**src/rtl/ex_mem_pipe_reg.sv**
```systemverilog
// EX/MEM pipeline register: holds one instruction for MEM, resolves branches, drives PC redirect and forwarding tap.
// Optional macro BRANCH_BNE_EN adds ex_branch_ne so BNE resolves alongside BEQ.
module ex_mem_pipe_reg #(
   parameter int unsigned XLEN       = 32,
   parameter int unsigned REG_ADDR_W = 5
) (
   input  logic                  clk,
   input  logic                  rst_n,
   input  logic                  ex_valid,
   output logic                  ex_ready,
   input  logic [XLEN-1:0]       ex_alu_result,
   input  logic                  ex_alu_zero,
   input  logic [XLEN-1:0]       ex_rs2_data,
   input  logic [REG_ADDR_W-1:0] ex_rd,
   input  logic                  ex_reg_write,
   input  logic                  ex_mem_read,
   input  logic                  ex_mem_write,
   input  logic                  ex_mem_to_reg,
   input  logic                  ex_branch,
`ifdef BRANCH_BNE_EN
   input  logic                  ex_branch_ne,
`endif
   input  logic [XLEN-1:0]       ex_pc,
   input  logic [XLEN-1:0]       ex_imm,
   input  logic                  flush,
   output logic                  mem_valid,
   input  logic                  mem_ready,
   output logic [XLEN-1:0]       mem_alu_result,
   output logic [XLEN-1:0]       mem_rs2_data,
   output logic [REG_ADDR_W-1:0] mem_rd,
   output logic                  mem_reg_write,
   output logic                  mem_mem_read,
   output logic                  mem_mem_write,
   output logic                  mem_mem_to_reg,
   output logic                  redirect_valid,
   output logic [XLEN-1:0]       redirect_pc,
   output logic                  fwd_valid,
   output logic [REG_ADDR_W-1:0] fwd_rd,
   output logic [XLEN-1:0]       fwd_data
);

   logic accept;
   logic taken;

   // Handshake and branch resolution; taken only matters when accepted
   always_comb begin
      ex_ready = !mem_valid | mem_ready;
      accept   = ex_valid & ex_ready & !flush;
`ifdef BRANCH_BNE_EN
      taken    = ex_branch & (ex_alu_zero ^ ex_branch_ne);
`else
      taken    = ex_branch & ex_alu_zero;
`endif
   end

   // Occupancy and redirect pulse; flush suppresses accept and drops the held entry
   always_ff @(posedge clk or negedge rst_n) begin
      if (!rst_n) begin
         mem_valid      <= 1'b0;
         redirect_valid <= 1'b0;
         redirect_pc    <= '0;
      end else begin
         redirect_valid <= accept & taken;
         if (accept & taken)
            redirect_pc <= XLEN'(ex_pc + ex_imm);
         if (flush)
            mem_valid <= 1'b0;
         else if (accept)
            mem_valid <= 1'b1;
         else if (mem_ready)
            mem_valid <= 1'b0;
      end
   end

   // Payload only moves on accept, so a stalled entry stays put
   always_ff @(posedge clk or negedge rst_n) begin
      if (!rst_n) begin
         mem_alu_result <= '0;
         mem_rs2_data   <= '0;
         mem_rd         <= '0;
         mem_reg_write  <= 1'b0;
         mem_mem_read   <= 1'b0;
         mem_mem_write  <= 1'b0;
         mem_mem_to_reg <= 1'b0;
      end else if (accept) begin
         mem_alu_result <= ex_alu_result;
         mem_rs2_data   <= ex_rs2_data;
         mem_rd         <= ex_rd;
         mem_reg_write  <= ex_reg_write;
         mem_mem_read   <= ex_mem_read;
         mem_mem_write  <= ex_mem_write;
         mem_mem_to_reg <= ex_mem_to_reg;
      end
   end

   // Loads have no data yet at this stage, and x0 is never a real destination
   assign fwd_valid = mem_valid & mem_reg_write & !mem_mem_read & (mem_rd != '0);
   assign fwd_rd    = mem_rd;
   assign fwd_data  = mem_alu_result;

endmodule

```
**config.mk**
```make
export PLATFORM = asap7
export DESIGN_NAME = ex_mem_pipe_reg
export DESIGN_NICKNAME = d
export VERILOG_FILES = /design/src/rtl/ex_mem_pipe_reg.sv
export SDC_FILE = /design/constraint.sdc
export NUM_CORES = 1
export LEC_CHECK = 0
export BUFFER_PORTS_ARGS = -buffer_cell BUFx2_ASAP7_75t_R
export CAP_MARGIN = 10
export CORE_MARGIN = 3
export CORE_UTILIZATION = 30
export CORNER = TC
export CTS_CLUSTER_SIZE = 40
export DETAILED_ROUTE_END_ITERATION = 10
export PLACE_DENSITY = 0.54
export SKIP_CTS_REPAIR_TIMING = 1
export SLEW_MARGIN = 20
export SYNTH_ARGS = -nofsm -noshare
export SYNTH_HDL_FRONTEND = slang
export SYNTH_SLANG_ARGS = --single-unit
```
**constraint.sdc**
```tcl
# times in ps, capacitances in fF
create_clock -name clk -period 350 [get_ports clk]
set_input_delay 0 -clock clk [delete_from_list [all_inputs] [get_ports clk]]
set_output_delay 0 -clock clk [all_outputs]
set_load 3 [all_outputs]
```
After elaboration in Yosys (flattened, before gate mapping)
Index checks and enable logic that the tools add are counted.
- register bits after elaboration: 107
- output and inout bits: 146
- input bits: 144
- mux-type cells: 3
- bitwise gates (word level): 8
- reductions and logical operators: 5
- add/subtract/negate cells: 1
- operators by type and width (operator ; number):
    32-bit adder ; 1
    1-bit AND ; 7
    5-bit nonzero test ; 1
    1-bit logical NOT ; 3
    1-bit 2-to-1 mux ; 3
    3-bit nonzero test ; 1
    1-bit OR ; 1

Longest topological paths before layout
Gate-level depths: netlist of the first run.
- depth in word-level cells: 6
- gate-level depth with buffers: 9

Least setup slack after synthesis of the first run
OpenSTA, ideal clock, no wires.
- kind: register -> register
- from: register mem_valid
- to: register redirect_pc[19]
- buffers on the path: 2
- cell stages (with the launch flop): 9
- setup time: 28.4 ps
- required time: 321.6 ps
- period minus slack after synthesis: 308.6 ps
- slack: 41.4 ps
- arrival: 280.2 ps
- cells stage by stage: DFFASRHQNx1 > OR2x2 > BUFx2 > AND3x1 > NAND3x1 > INVx1 > BUFx2 > AND2x2 > AOI221x1
- cells in the longest elaborated chain, start to end: 5
- RTL lines (what ; line ; text):
    from (decl) ; 26 ; output logic mem_valid,
    from (signal assigned) ; 59 ; mem_valid <= 1'b0;
    from (signal assigned) ; 67 ; mem_valid <= 1'b0;
    from (signal assigned) ; 69 ; mem_valid <= 1'b1;
    1-bit logical NOT ; 47 ; ex_ready = !mem_valid | mem_ready;
    1-bit OR ; 47 ;
    net ex_ready ; 10 ; output logic ex_ready,
    1-bit AND (2 in a row) ; 48 ; accept = ex_valid & ex_ready & !flush;
    1-bit AND ; 64 ; if (accept & taken)
    to (signal assigned) ; 65 ; redirect_pc <= XLEN'(ex_pc + ex_imm);
    to (decl) ; 36 ; output logic [XLEN-1:0] redirect_pc,
The timed path passes the listed nets, and every way through them passes these cells.
A chain may end at the register's enable or synchronous reset.

Final worst setup path of the first run
- from: register mem_valid
- to: register mem_alu_result[30], in the netlist fwd_data[30]
- cells in the longest elaborated chain, start to end: 4
- RTL lines (what ; line ; text):
    1-bit logical NOT ; 47 ;
    1-bit OR ; 47 ;
    1-bit AND (2 in a row) ; 48 ;
    to (signal assigned) ; 86 ; mem_alu_result <= ex_alu_result;
    to (decl) ; 28 ; output logic [XLEN-1:0] mem_alu_result,
Every way passes these cells.

==> qor.yml, run 1 <==
outcome: "finished with violations"
violations: "hold timing, setup timing"
clock_latency_ps: 68
cts_max_path_buffers: 2
drc_errors: 0
initial_core_util_pct: 30.7
drv_cap: 0
setup_viol: 21
cts_max_level: 3
critPathSlowestCell: "DFFASRHQNx1"
pin_count: 290
dieArea_um2: 611
area_growth_syn_to_layout_pct: 45.0
fin_hold_ws_ps: -18.9
synth_cells: 805
synth_comb_area_leader: "compound AO/OA/AOI/OAI gates"
p_per_area_nw_per_um2: 8320
worstPathArrival_ps: 410
via_count: 9328
yosys_warnings: 1
cts_tree: "done"
tns_ps: -130
num_rows: 68
start_kind: "flop"
yosysUniqueCellTypes: 38
slew_headroom_pct: 53.7
fin_crit_ps: 358
final_cells: 1554
diodes: 0
synth_area_um2: 105
grt-ovfl-total: 0
synthAdderAreaFrac_pct: 2.94
max_freq_ghz: 2.79
wl_mm: 3.45
grt_pass1_wl_mm: 4.66
synth_common_cells: "123 x AO21x1, 119 x INVx1, 107 x DFFASRHQNx1"
cp.required_ps: 402
netlist_top_cells_area: "DFFASRHQNx1 39%, AO21x1 10%, AND2x2 6.7%"
first_iter_violations: 190
grt_pass1_vias: 7400
endpoint_kind: "flop"
nets: 1558
cp_cell_sequence: "OR2x2 -> AND3x1 -> BUFx10 -> BUFx24 -> NOR2x1 -> AO21x1"
synth_most_common_cell: "AO21x1"
clock-sinks: 107
drive_gt1_share_pct: 54.6
grt_max_degree: 146
drv_slew: 0
drtAntennaViolNets: 0
hp-class: "in2reg"
track_usage_pct: 6.16
crit_type: "reg2reg"
fillCellCount: 1836
die_h_um: 24.7
place_hpwl_mm: 2.73
die_x_um: 24.7
routabilityCongestion: 0.560
drt-wirelength-per-cell_um: 2.22
p_leak_nw: 109
synth_compound_area_share_pct: 21.5
max_stage_delay_ps: 69
viasPerCell: 6.00
cts-root-buf: "BUFx4"
hold_violations: 62
r2r_start: "mem_valid$_DFFE_PN0P_"
critPathMaxFanout: 76
yosys.area.top_type_share_pct: 38.5
ir_drop_mv: 2.86
crit_path_start: "mem_valid$_DFFE_PN0P_"
ys.flop_type: "DFFASRHQNx1"
ys_seq_area_share_pct: 38.5
finalCritPeriodShare_pct: 102
firstDrtPassIters: 3
synth-xor-area-share_pct: 7.03
fin_worst_skew_ps: 3.85
yosysTopAreaCell: "DFFASRHQNx1"
path_clk_slew_ps: 32
avgSynthCellArea_um2: 0.131
async_flop_share_pct: 100
core_um2: 343
synth-simple-area-share_pct: 20.4
synth-seq-cells: 107
portBuffers: 289
dp.cells: 1277
worst_slack_ps: -8.30
cts_made_buffers: 9
worstMarginPinSlew_ps: 148
hp-start: "ex_alu_result[20]"
==> per-layer routing <==
layer	track usage [%]	routed length (µm)	share of wire, %
M2	13.0	1320	38
M3	9.84	1430	41
M4	4.86	486	14
M5	3.03	215	6.2
M6	0	0	0
M7	0	0	0
==> metrics by stage <==
step                setup slack, ps  instance area [µm²]  hold slack [ps]  power (mW)  util (%)
finish                        -8.30                  153            -18.9        1.27      44.5
global route                  -23.5                  153            -26.1        1.33      44.5
CTS                            30.9                  133            -69.2        1.22      38.8
detailed placement             37.6                  131             15.3        1.01      38.2
global placement               38.4                  131             15.5        1.01      38.2
floorplan                      41.4                  110            -21.2       0.831         -
==> cell type report <==
class                   count  area (µm²)  area share, %
clock inverters             5       0.919          0.602
multi-input cells         514        54.7           35.8
clock buffers              11        1.33          0.870
repair buffers            555        41.3           27.0
flip-flops and latches    107        40.6           26.6
inverters                 119        5.21           3.41
well taps                 136        3.97           2.60
tie cells                 107        4.68           3.07
==> critical path: cells and delay by family (launching register included) <==
| family | cells | cell delay, ps |
|---|---|---|
| flip-flops | 1 | 69 |
| AO/OA/AOI/OAI | 1 | 21 |
| buffers and inverters | 2 | 95 |
| AND/OR/NAND/NOR | 3 | 84 |
==> where the power goes <==
group          leakage [nW]  switching [mW]  internal [mW]
registers              18.9          0.0498          0.395
logic                  87.6           0.313          0.302
clock network          2.29           0.131         0.0795
total                   109           0.494          0.776
==> kinds of logic (layout without fill, tap and decap cells) <==
family                   count (synthesis)  after routing
AND/OR/NAND/NOR                        238            238
buffers and inverters                  183            690
AO/OA/AOI/OAI                          207            207
other                                    1            107
XOR/XNOR                                46             46
adder cells (fa/ha/maj)                 23             23
flip-flops                             107            107
==> layout by cell type (no fill, tap or decap), types with 4 or more instances in the layout <==
cell type | netlist | final
XOR2x2 | 33 | 33
TIEHIx1 | 1 | 107
OR2x2 | 16 | 16
BUFx2 | 62 | 548
XNOR2x2 | 12 | 12
NAND2x1 | 24 | 24
DFFASRHQNx1 | 107 | 107
BUFx6f | 1 | 4
INVx1 | 119 | 119
AO211x2 | 4 | 4
AND3x1 | 19 | 19
BUFx4 | 0 | 9
MAJx2 | 22 | 22
AND4x1 | 7 | 7
OA21x2 | 20 | 20
OA211x2 | 10 | 10
AOI211x1 | 8 | 8
OAI21x1 | 6 | 6
AO221x1 | 10 | 10
AOI221x1 | 8 | 8
NOR2x1 | 80 | 80
AND2x2 | 80 | 80
AOI21x1 | 8 | 8
AO21x1 | 123 | 123
==> worst paths after layout <==
check | slack (ps) | endpoint | depth (start not counted)
worst max-delay path | -8 | fwd_data[30]$_DFFE_PN0P_ | 6
worst min-delay path | -19 | fwd_data[20]$_DFFE_PN0P_ | 4
worst max register to register | -8 | fwd_data[30]$_DFFE_PN0P_ | 6
worst min register to register | 55 | redirect_pc[0]$_DFFE_PN0P_ | 1
max in group asynchronous | 296 | redirect_pc[9]$_DFFE_PN0P_ | 6
min in group asynchronous | 9 | mem_rs2_data[24]$_DFFE_PN0P_ | 5
Note: power is estimated with default switching activity, not from simulation.
==> run 2, diff against run 1 <==
==> constraint.sdc (replaced) <==
# times in ps, capacitances in fF
create_clock -name clk -period 440 [get_ports clk]
set_input_delay 0 -clock clk [delete_from_list [all_inputs] [get_ports clk]]
set_output_delay 0 -clock clk [all_outputs]
set_load 3 [all_outputs]
==> run 2 against run 1 <==
  * The flow finishes with violations (hold timing)
  * Design area is 0.12% lower
  * Flip-flop and latch count is the same
  * Non-clock buffer count is 2 higher
  * Utilization decreased by 0.055 points
  * Via count shrank 0.98%
==> qor.yml, run 2 (synthesis gave the netlist of run 1 again) <==
ir_drop_mv: 1.75
diodes: 0
nets: 1560
grt_pass1_vias: 7370
cts_max_level: 3
rsz0062_at_grt: "false"
hold_violations: 72
finalCritPeriodShare_pct: 78.6
setup_viol: 0
fin_worst_skew_ps: 4.71
drv_cap: 0
slew_headroom_pct: 14.3
portBuffers: 289
routabilityCongestion: 0.567
path_delay_family: "simple AND/OR/NAND/NOR gates"
cts_tree: "done"
drtAntennaViolNets: 0
wl_mm: 3.42
tns_ps: 0
drc_errors: 0
r2r_cells: 6
grt_pass1_wl_mm: 4.64
outcome: "finished with violations"
track_usage_pct: 6.15
drive_gt1_share_pct: 54.6
path_clk_slew_ps: 31
first_iter_violations: 217
dieArea_um2: 611
final_cell_mix: "550 x BUFx2, 123 x AO21x1, 119 x INVx1"
critPathSlowestCell: "DFFASRHQNx1"
cts_made_buffers: 9
start_kind: "flop"
worst_slack_ps: 94.4
pre_cts_slack_ps: 129
max_stage_delay_ps: 68
path_buf_inv: 2
endpoint_kind: "flop"
initial_core_util_pct: 30.7
max_freq_ghz: 2.89
p_per_area_nw_per_um2: 6660
via_count: 9237
fin_crit_ps: 346
num_rows: 68
grt-ovfl-total: 0
cts-root-buf: "BUFx4"
p_leak_nw: 108
placed_area_um2: 131
viasPerCell: 5.94
die_h_um: 24.7
pin_count: 290
violations: "hold timing"
cp.required_ps: 507
fillCellCount: 1837
grt_max_degree: 147
design_area_um2: 152
worstPathArrival_ps: 413
place_hpwl_mm: 2.73
area_growth_syn_to_layout_pct: 44.8
die_x_um: 24.7
cts_max_path_buffers: 2
drv_slew: 0
clock_latency_ps: 69
final_common_cell: "BUFx2"
fin_hold_ws_ps: -38.8
crit_type: "reg2reg"
crit_cells: 6
clock-sinks: 107
drt-wirelength-per-cell_um: 2.19
holdPathStages: 4
critPathMaxFanout: 146
hp-class: "in2reg"
worstMarginPinSlew_ps: 274
core_um2: 343
firstDrtPassIters: 3
final_util_pct: 44.4
cp_cell_sequence: "OR2x2 -> AND3x1 -> BUFx10 -> NOR2x1 -> AO21x1 -> BUFx2"
-- run 2: cell types whose count changed in the layout (fill, tap and decap cells not counted), moves of 2 or more --
cell	before	now
BUFx16f	0	2
BUFx2	548	550
BUFx3	1	4
INVx4	2	0
BUFx6f	4	1
-- run 2: power by group --
part	switching [mW]	leakage, nW	internal (mW)
clock	0.100	2.14	0.0617
sequential	0.0399	18.9	0.315
combinational	0.250	87.5	0.247
-- run 2: area by class of cell --
class / instances / area (µm²) / share of cell area (%)
multi-input cells: 514 / 54.7 / 35.9
well taps: 136 / 3.97 / 2.60
inverters: 119 / 5.21 / 3.42
clock inverters: 4 / 0.583 / 0.383
flip-flops and latches: 107 / 40.6 / 26.6
clock buffers: 12 / 1.37 / 0.899
tie cells: 107 / 4.68 / 3.07
repair buffers: 557 / 41.4 / 27.1
-- run 2: final timing paths --
| path | startpoint | slack [ps] | endpoint |
|---|---|---|---|
| worst max register to register | mem_valid$_DFFE_PN0P_ | 94 | mem_rs2_data[0]$_DFFE_PN0P_ |
| worst min register to register | redirect_pc[27]$_DFFE_PN0P_ | 66 | redirect_pc[27]$_DFFE_PN0P_ |
| worst min-delay path | ex_valid | -39 | mem_valid$_DFFE_PN0P_ |
| min in group asynchronous | rst_n | 18 | mem_rs2_data[25]$_DFFE_PN0P_ |
| max in group asynchronous | rst_n | 344 | redirect_pc[20]$_DFFE_PN0P_ |
| worst max-delay path | mem_valid$_DFFE_PN0P_ | 94 | mem_rs2_data[0]$_DFFE_PN0P_ |
-- run 2: tightest hold or removal path, stage by stage --
cell,delay [ps]
BUFx2,16
INVx1,8
AOI21x1,9
BUFx2,17
-- run 2: routing by layer --
metal	routed length (µm)	global-route usage, %	vias to the layer above
M1	-	-	3698
M2	1310	12.8	4904
M3	1380	9.91	502
M4	488	4.96	133
M5	241	3.09	0
M6	0	0	0
M7	0	0	-
-- run 2: stage by stage --
stage | instances | hold slack [ps] | total power [mW]
after floorplan | 911 | -21.2 | 0.661
after global placement | 1277 | 14.4 | 0.800
after detailed placement | 1277 | 14.5 | 0.801
after CTS | 1293 | -70.5 | 0.962
after global routing | 1556 | -44.0 | 1.06
final | 1556 | -38.8 | 1.01
==> run 3, diff against run 2 <==
--- a/config.mk
+++ b/config.mk
@@ -5,6 +5,7 @@
 export SDC_FILE = /design/constraint.sdc
 export NUM_CORES = 1
 export LEC_CHECK = 0
+export ABC_AREA = 1
 export BUFFER_PORTS_ARGS = -buffer_cell BUFx2_ASAP7_75t_R
 export CAP_MARGIN = 10
 export CORE_MARGIN = 3
@@ -12,7 +13,7 @@
 export CORNER = TC
 export CTS_CLUSTER_SIZE = 40
 export DETAILED_ROUTE_END_ITERATION = 10
-export PLACE_DENSITY = 0.54
+export PLACE_DENSITY = 0.53
 export SKIP_CTS_REPAIR_TIMING = 1
 export SLEW_MARGIN = 20
 export SYNTH_ARGS = -nofsm -noshare
==> constraint.sdc (replaced) <==
# times in ps, capacitances in fF
create_clock -name clk -period 340 [get_ports clk]
set_input_delay 0 -clock clk [delete_from_list [all_inputs] [get_ports clk]]
set_output_delay 0 -clock clk [all_outputs]
set_load 3 [all_outputs]
==> run 3 against run 2 <==
  * The flow still finishes with violations (hold timing)
  * Count of clock-buffer cells in the layout stayed put
  * Critical path depth is 1 higher
  * Setup slack lost 94 ps
  * Synthesized cell count grew 16%
  * Critical path type unchanged
  * Largest power group unchanged
==> qor.yml, run 3 <==
outcome: "finished with violations"
violations: "hold timing"
cp.required_ps: 391
wl_m4_um: 505
hold_violations: 68
cts_max_path_buffers: 2
routabilityCongestion: 0.557
dp.cells: 1416
core_um2: 373
yosysTopAreaCell: "DFFASRHQNx1"
initial_core_util_pct: 30.6
viasPerCell: 5.79
hp-class: "in2reg"
tns_ps: 0
wl_m2_mm: 1.39
drt-wirelength-per-cell_um: 2.12
drtAntennaViolNets: 0
track_usage_pct: 6.21
cts_max_level: 3
portBuffers: 289
wl_mm: 3.65
worstPathArrival_ps: 391
rsz0062_at_grt: "false"
yosysUniqueCellTypes: 31
endpoint_kind: "flop"
netlist_top_cells_area: "DFFASRHQNx1 36%, NOR2x1 13%, AO21x1 8.1%"
p_per_area_nw_per_um2: 8290
synth_common_cells: "167 x NOR2x1, 164 x INVx1, 107 x DFFASRHQNx1"
slew_headroom_pct: 39.4
grt_pass1_wl_mm: 4.97
crit_path_start: "mem_valid$_DFFE_PN0P_"
drv_slew: 0
ys.flop_type: "DFFASRHQNx1"
worstMarginPinSlew_ps: 194
first_iter_violations: 195
final_cell_mix: "576 x BUFx2, 167 x NOR2x1, 164 x INVx1"
nets: 1719
via_count: 9970
cts_tree: "done"
die_x_um: 25.5
place_hpwl_mm: 3.04
final_cells: 1721
crit_type: "reg2reg"
hp-start: "ex_rs2_data[14]"
drive_gt1_share_pct: 43.9
placed_area_um2: 140
num_rows: 71
cts_made_buffers: 9
avgSynthCellArea_um2: 0.122
p_leak_nw: 112
design_area_um2: 164
final_common_cell: "BUFx2"
die_h_um: 25.5
async_flop_share_pct: 100
yosys_warnings: 1
start_kind: "flop"
yosys.area.top_type_share_pct: 35.5
synth_area_um2: 114
firstDrtPassIters: 3
final_util_pct: 44.0
fin_crit_ps: 340
r2r_start: "mem_valid$_DFFE_PN0P_"
max_freq_ghz: 2.94
pin_count: 290
fin_hold_ws_ps: -21.0
path_clk_slew_ps: 33
fin_worst_skew_ps: 4.51
synth-seq-cells: 107
grt_pass1_vias: 7974
grt-ovfl-total: 0
drv_cap: 0
clock_latency_ps: 68
ys_seq_area_share_pct: 35.5
synth_cells: 934
clock-sinks: 107
m3_length_mm: 1.54
cts-root-buf: "BUFx4"
critPathMaxFanout: 82
area_growth_syn_to_layout_pct: 43.5
finalCritPeriodShare_pct: 99.9
drc_errors: 0
synth_most_common_cell: "NOR2x1"
setup_viol: 0
grt_max_degree: 148
dieArea_um2: 651
ir_drop_mv: 2.79
diodes: 0
==> run 3: final timing paths <==
path	end	slack, ps	cells after the start
max in group asynchronous	redirect_pc[0]$_DFFE_PN0P_	271	5
worst min register to register	redirect_pc[2]$_DFFE_PN0P_	56	1
min in group asynchronous	fwd_data[0]$_DFFE_PN0P_	13	5
worst min-delay path	mem_rs2_data[14]$_DFFE_PN0P_	-21	4
worst max-delay path	mem_rs2_data[4]$_DFFE_PN0P_	0.2	7
worst max register to register	mem_rs2_data[4]$_DFFE_PN0P_	0.2	7
==> run 3: per-stage QoR <==
step	power (mW)	setup WS, ps	hold slack (ps)
after floorplan	0.878	64.5	-21.2
after global placement	1.07	36.5	23.5
after detailed placement	1.07	31.0	23.7
after CTS	1.30	26.1	-59.2
after global routing	1.42	0.712	-26.7
final	1.36	0.191	-21.0
==> run 3: cell families after synthesis <==
family | count (synthesis) | synth area share, %
flops | 107 | 35.5
xor+xnor | 53 | 7.44
simple gates | 295 | 23.4
compound gates | 248 | 22.9
fa+ha+maj | 2 | 0.294
other cells | 1 | 0.0383
buf+inv | 228 | 10.4
==> run 3: final cells by class <==
cell class                 instances  area [µm²]
fill                            2015         209
tie                              107        4.68
timing repair buffer             583        43.1
sequential                       107        40.6
clock buffer                      12        1.53
inverter                         168        7.41
tap                              142        4.14
clock inverter                     4       0.671
multi-input combinational        598        61.7
==> run 3: worst max-delay path, cell delays in order (launching register included) <==
cell and delay (ps):
DFFASRHQNx1 69, NOR2x1 21, INVx2 12, AND3x4 25, BUFx10 31, BUFx24 55
NOR2x1 23, AO21x1 22
==> run 3: report_power, final <==
part           internal (mW)  switching, mW
Combinational          0.303          0.384
Sequential             0.400         0.0440
Clock                 0.0934          0.134
Total                  0.796          0.562
==> run 3: per-layer routing <==
| metal | up-vias | track usage, % |
|---|---|---|
| M6 | 4 | 0 |
| M7 | - | 0 |
| M4 | 153 | 4.26 |
| M5 | 10 | 2.41 |
| M3 | 521 | 10.8 |
| M2 | 5260 | 13.3 |
| M1 | 4022 | - |
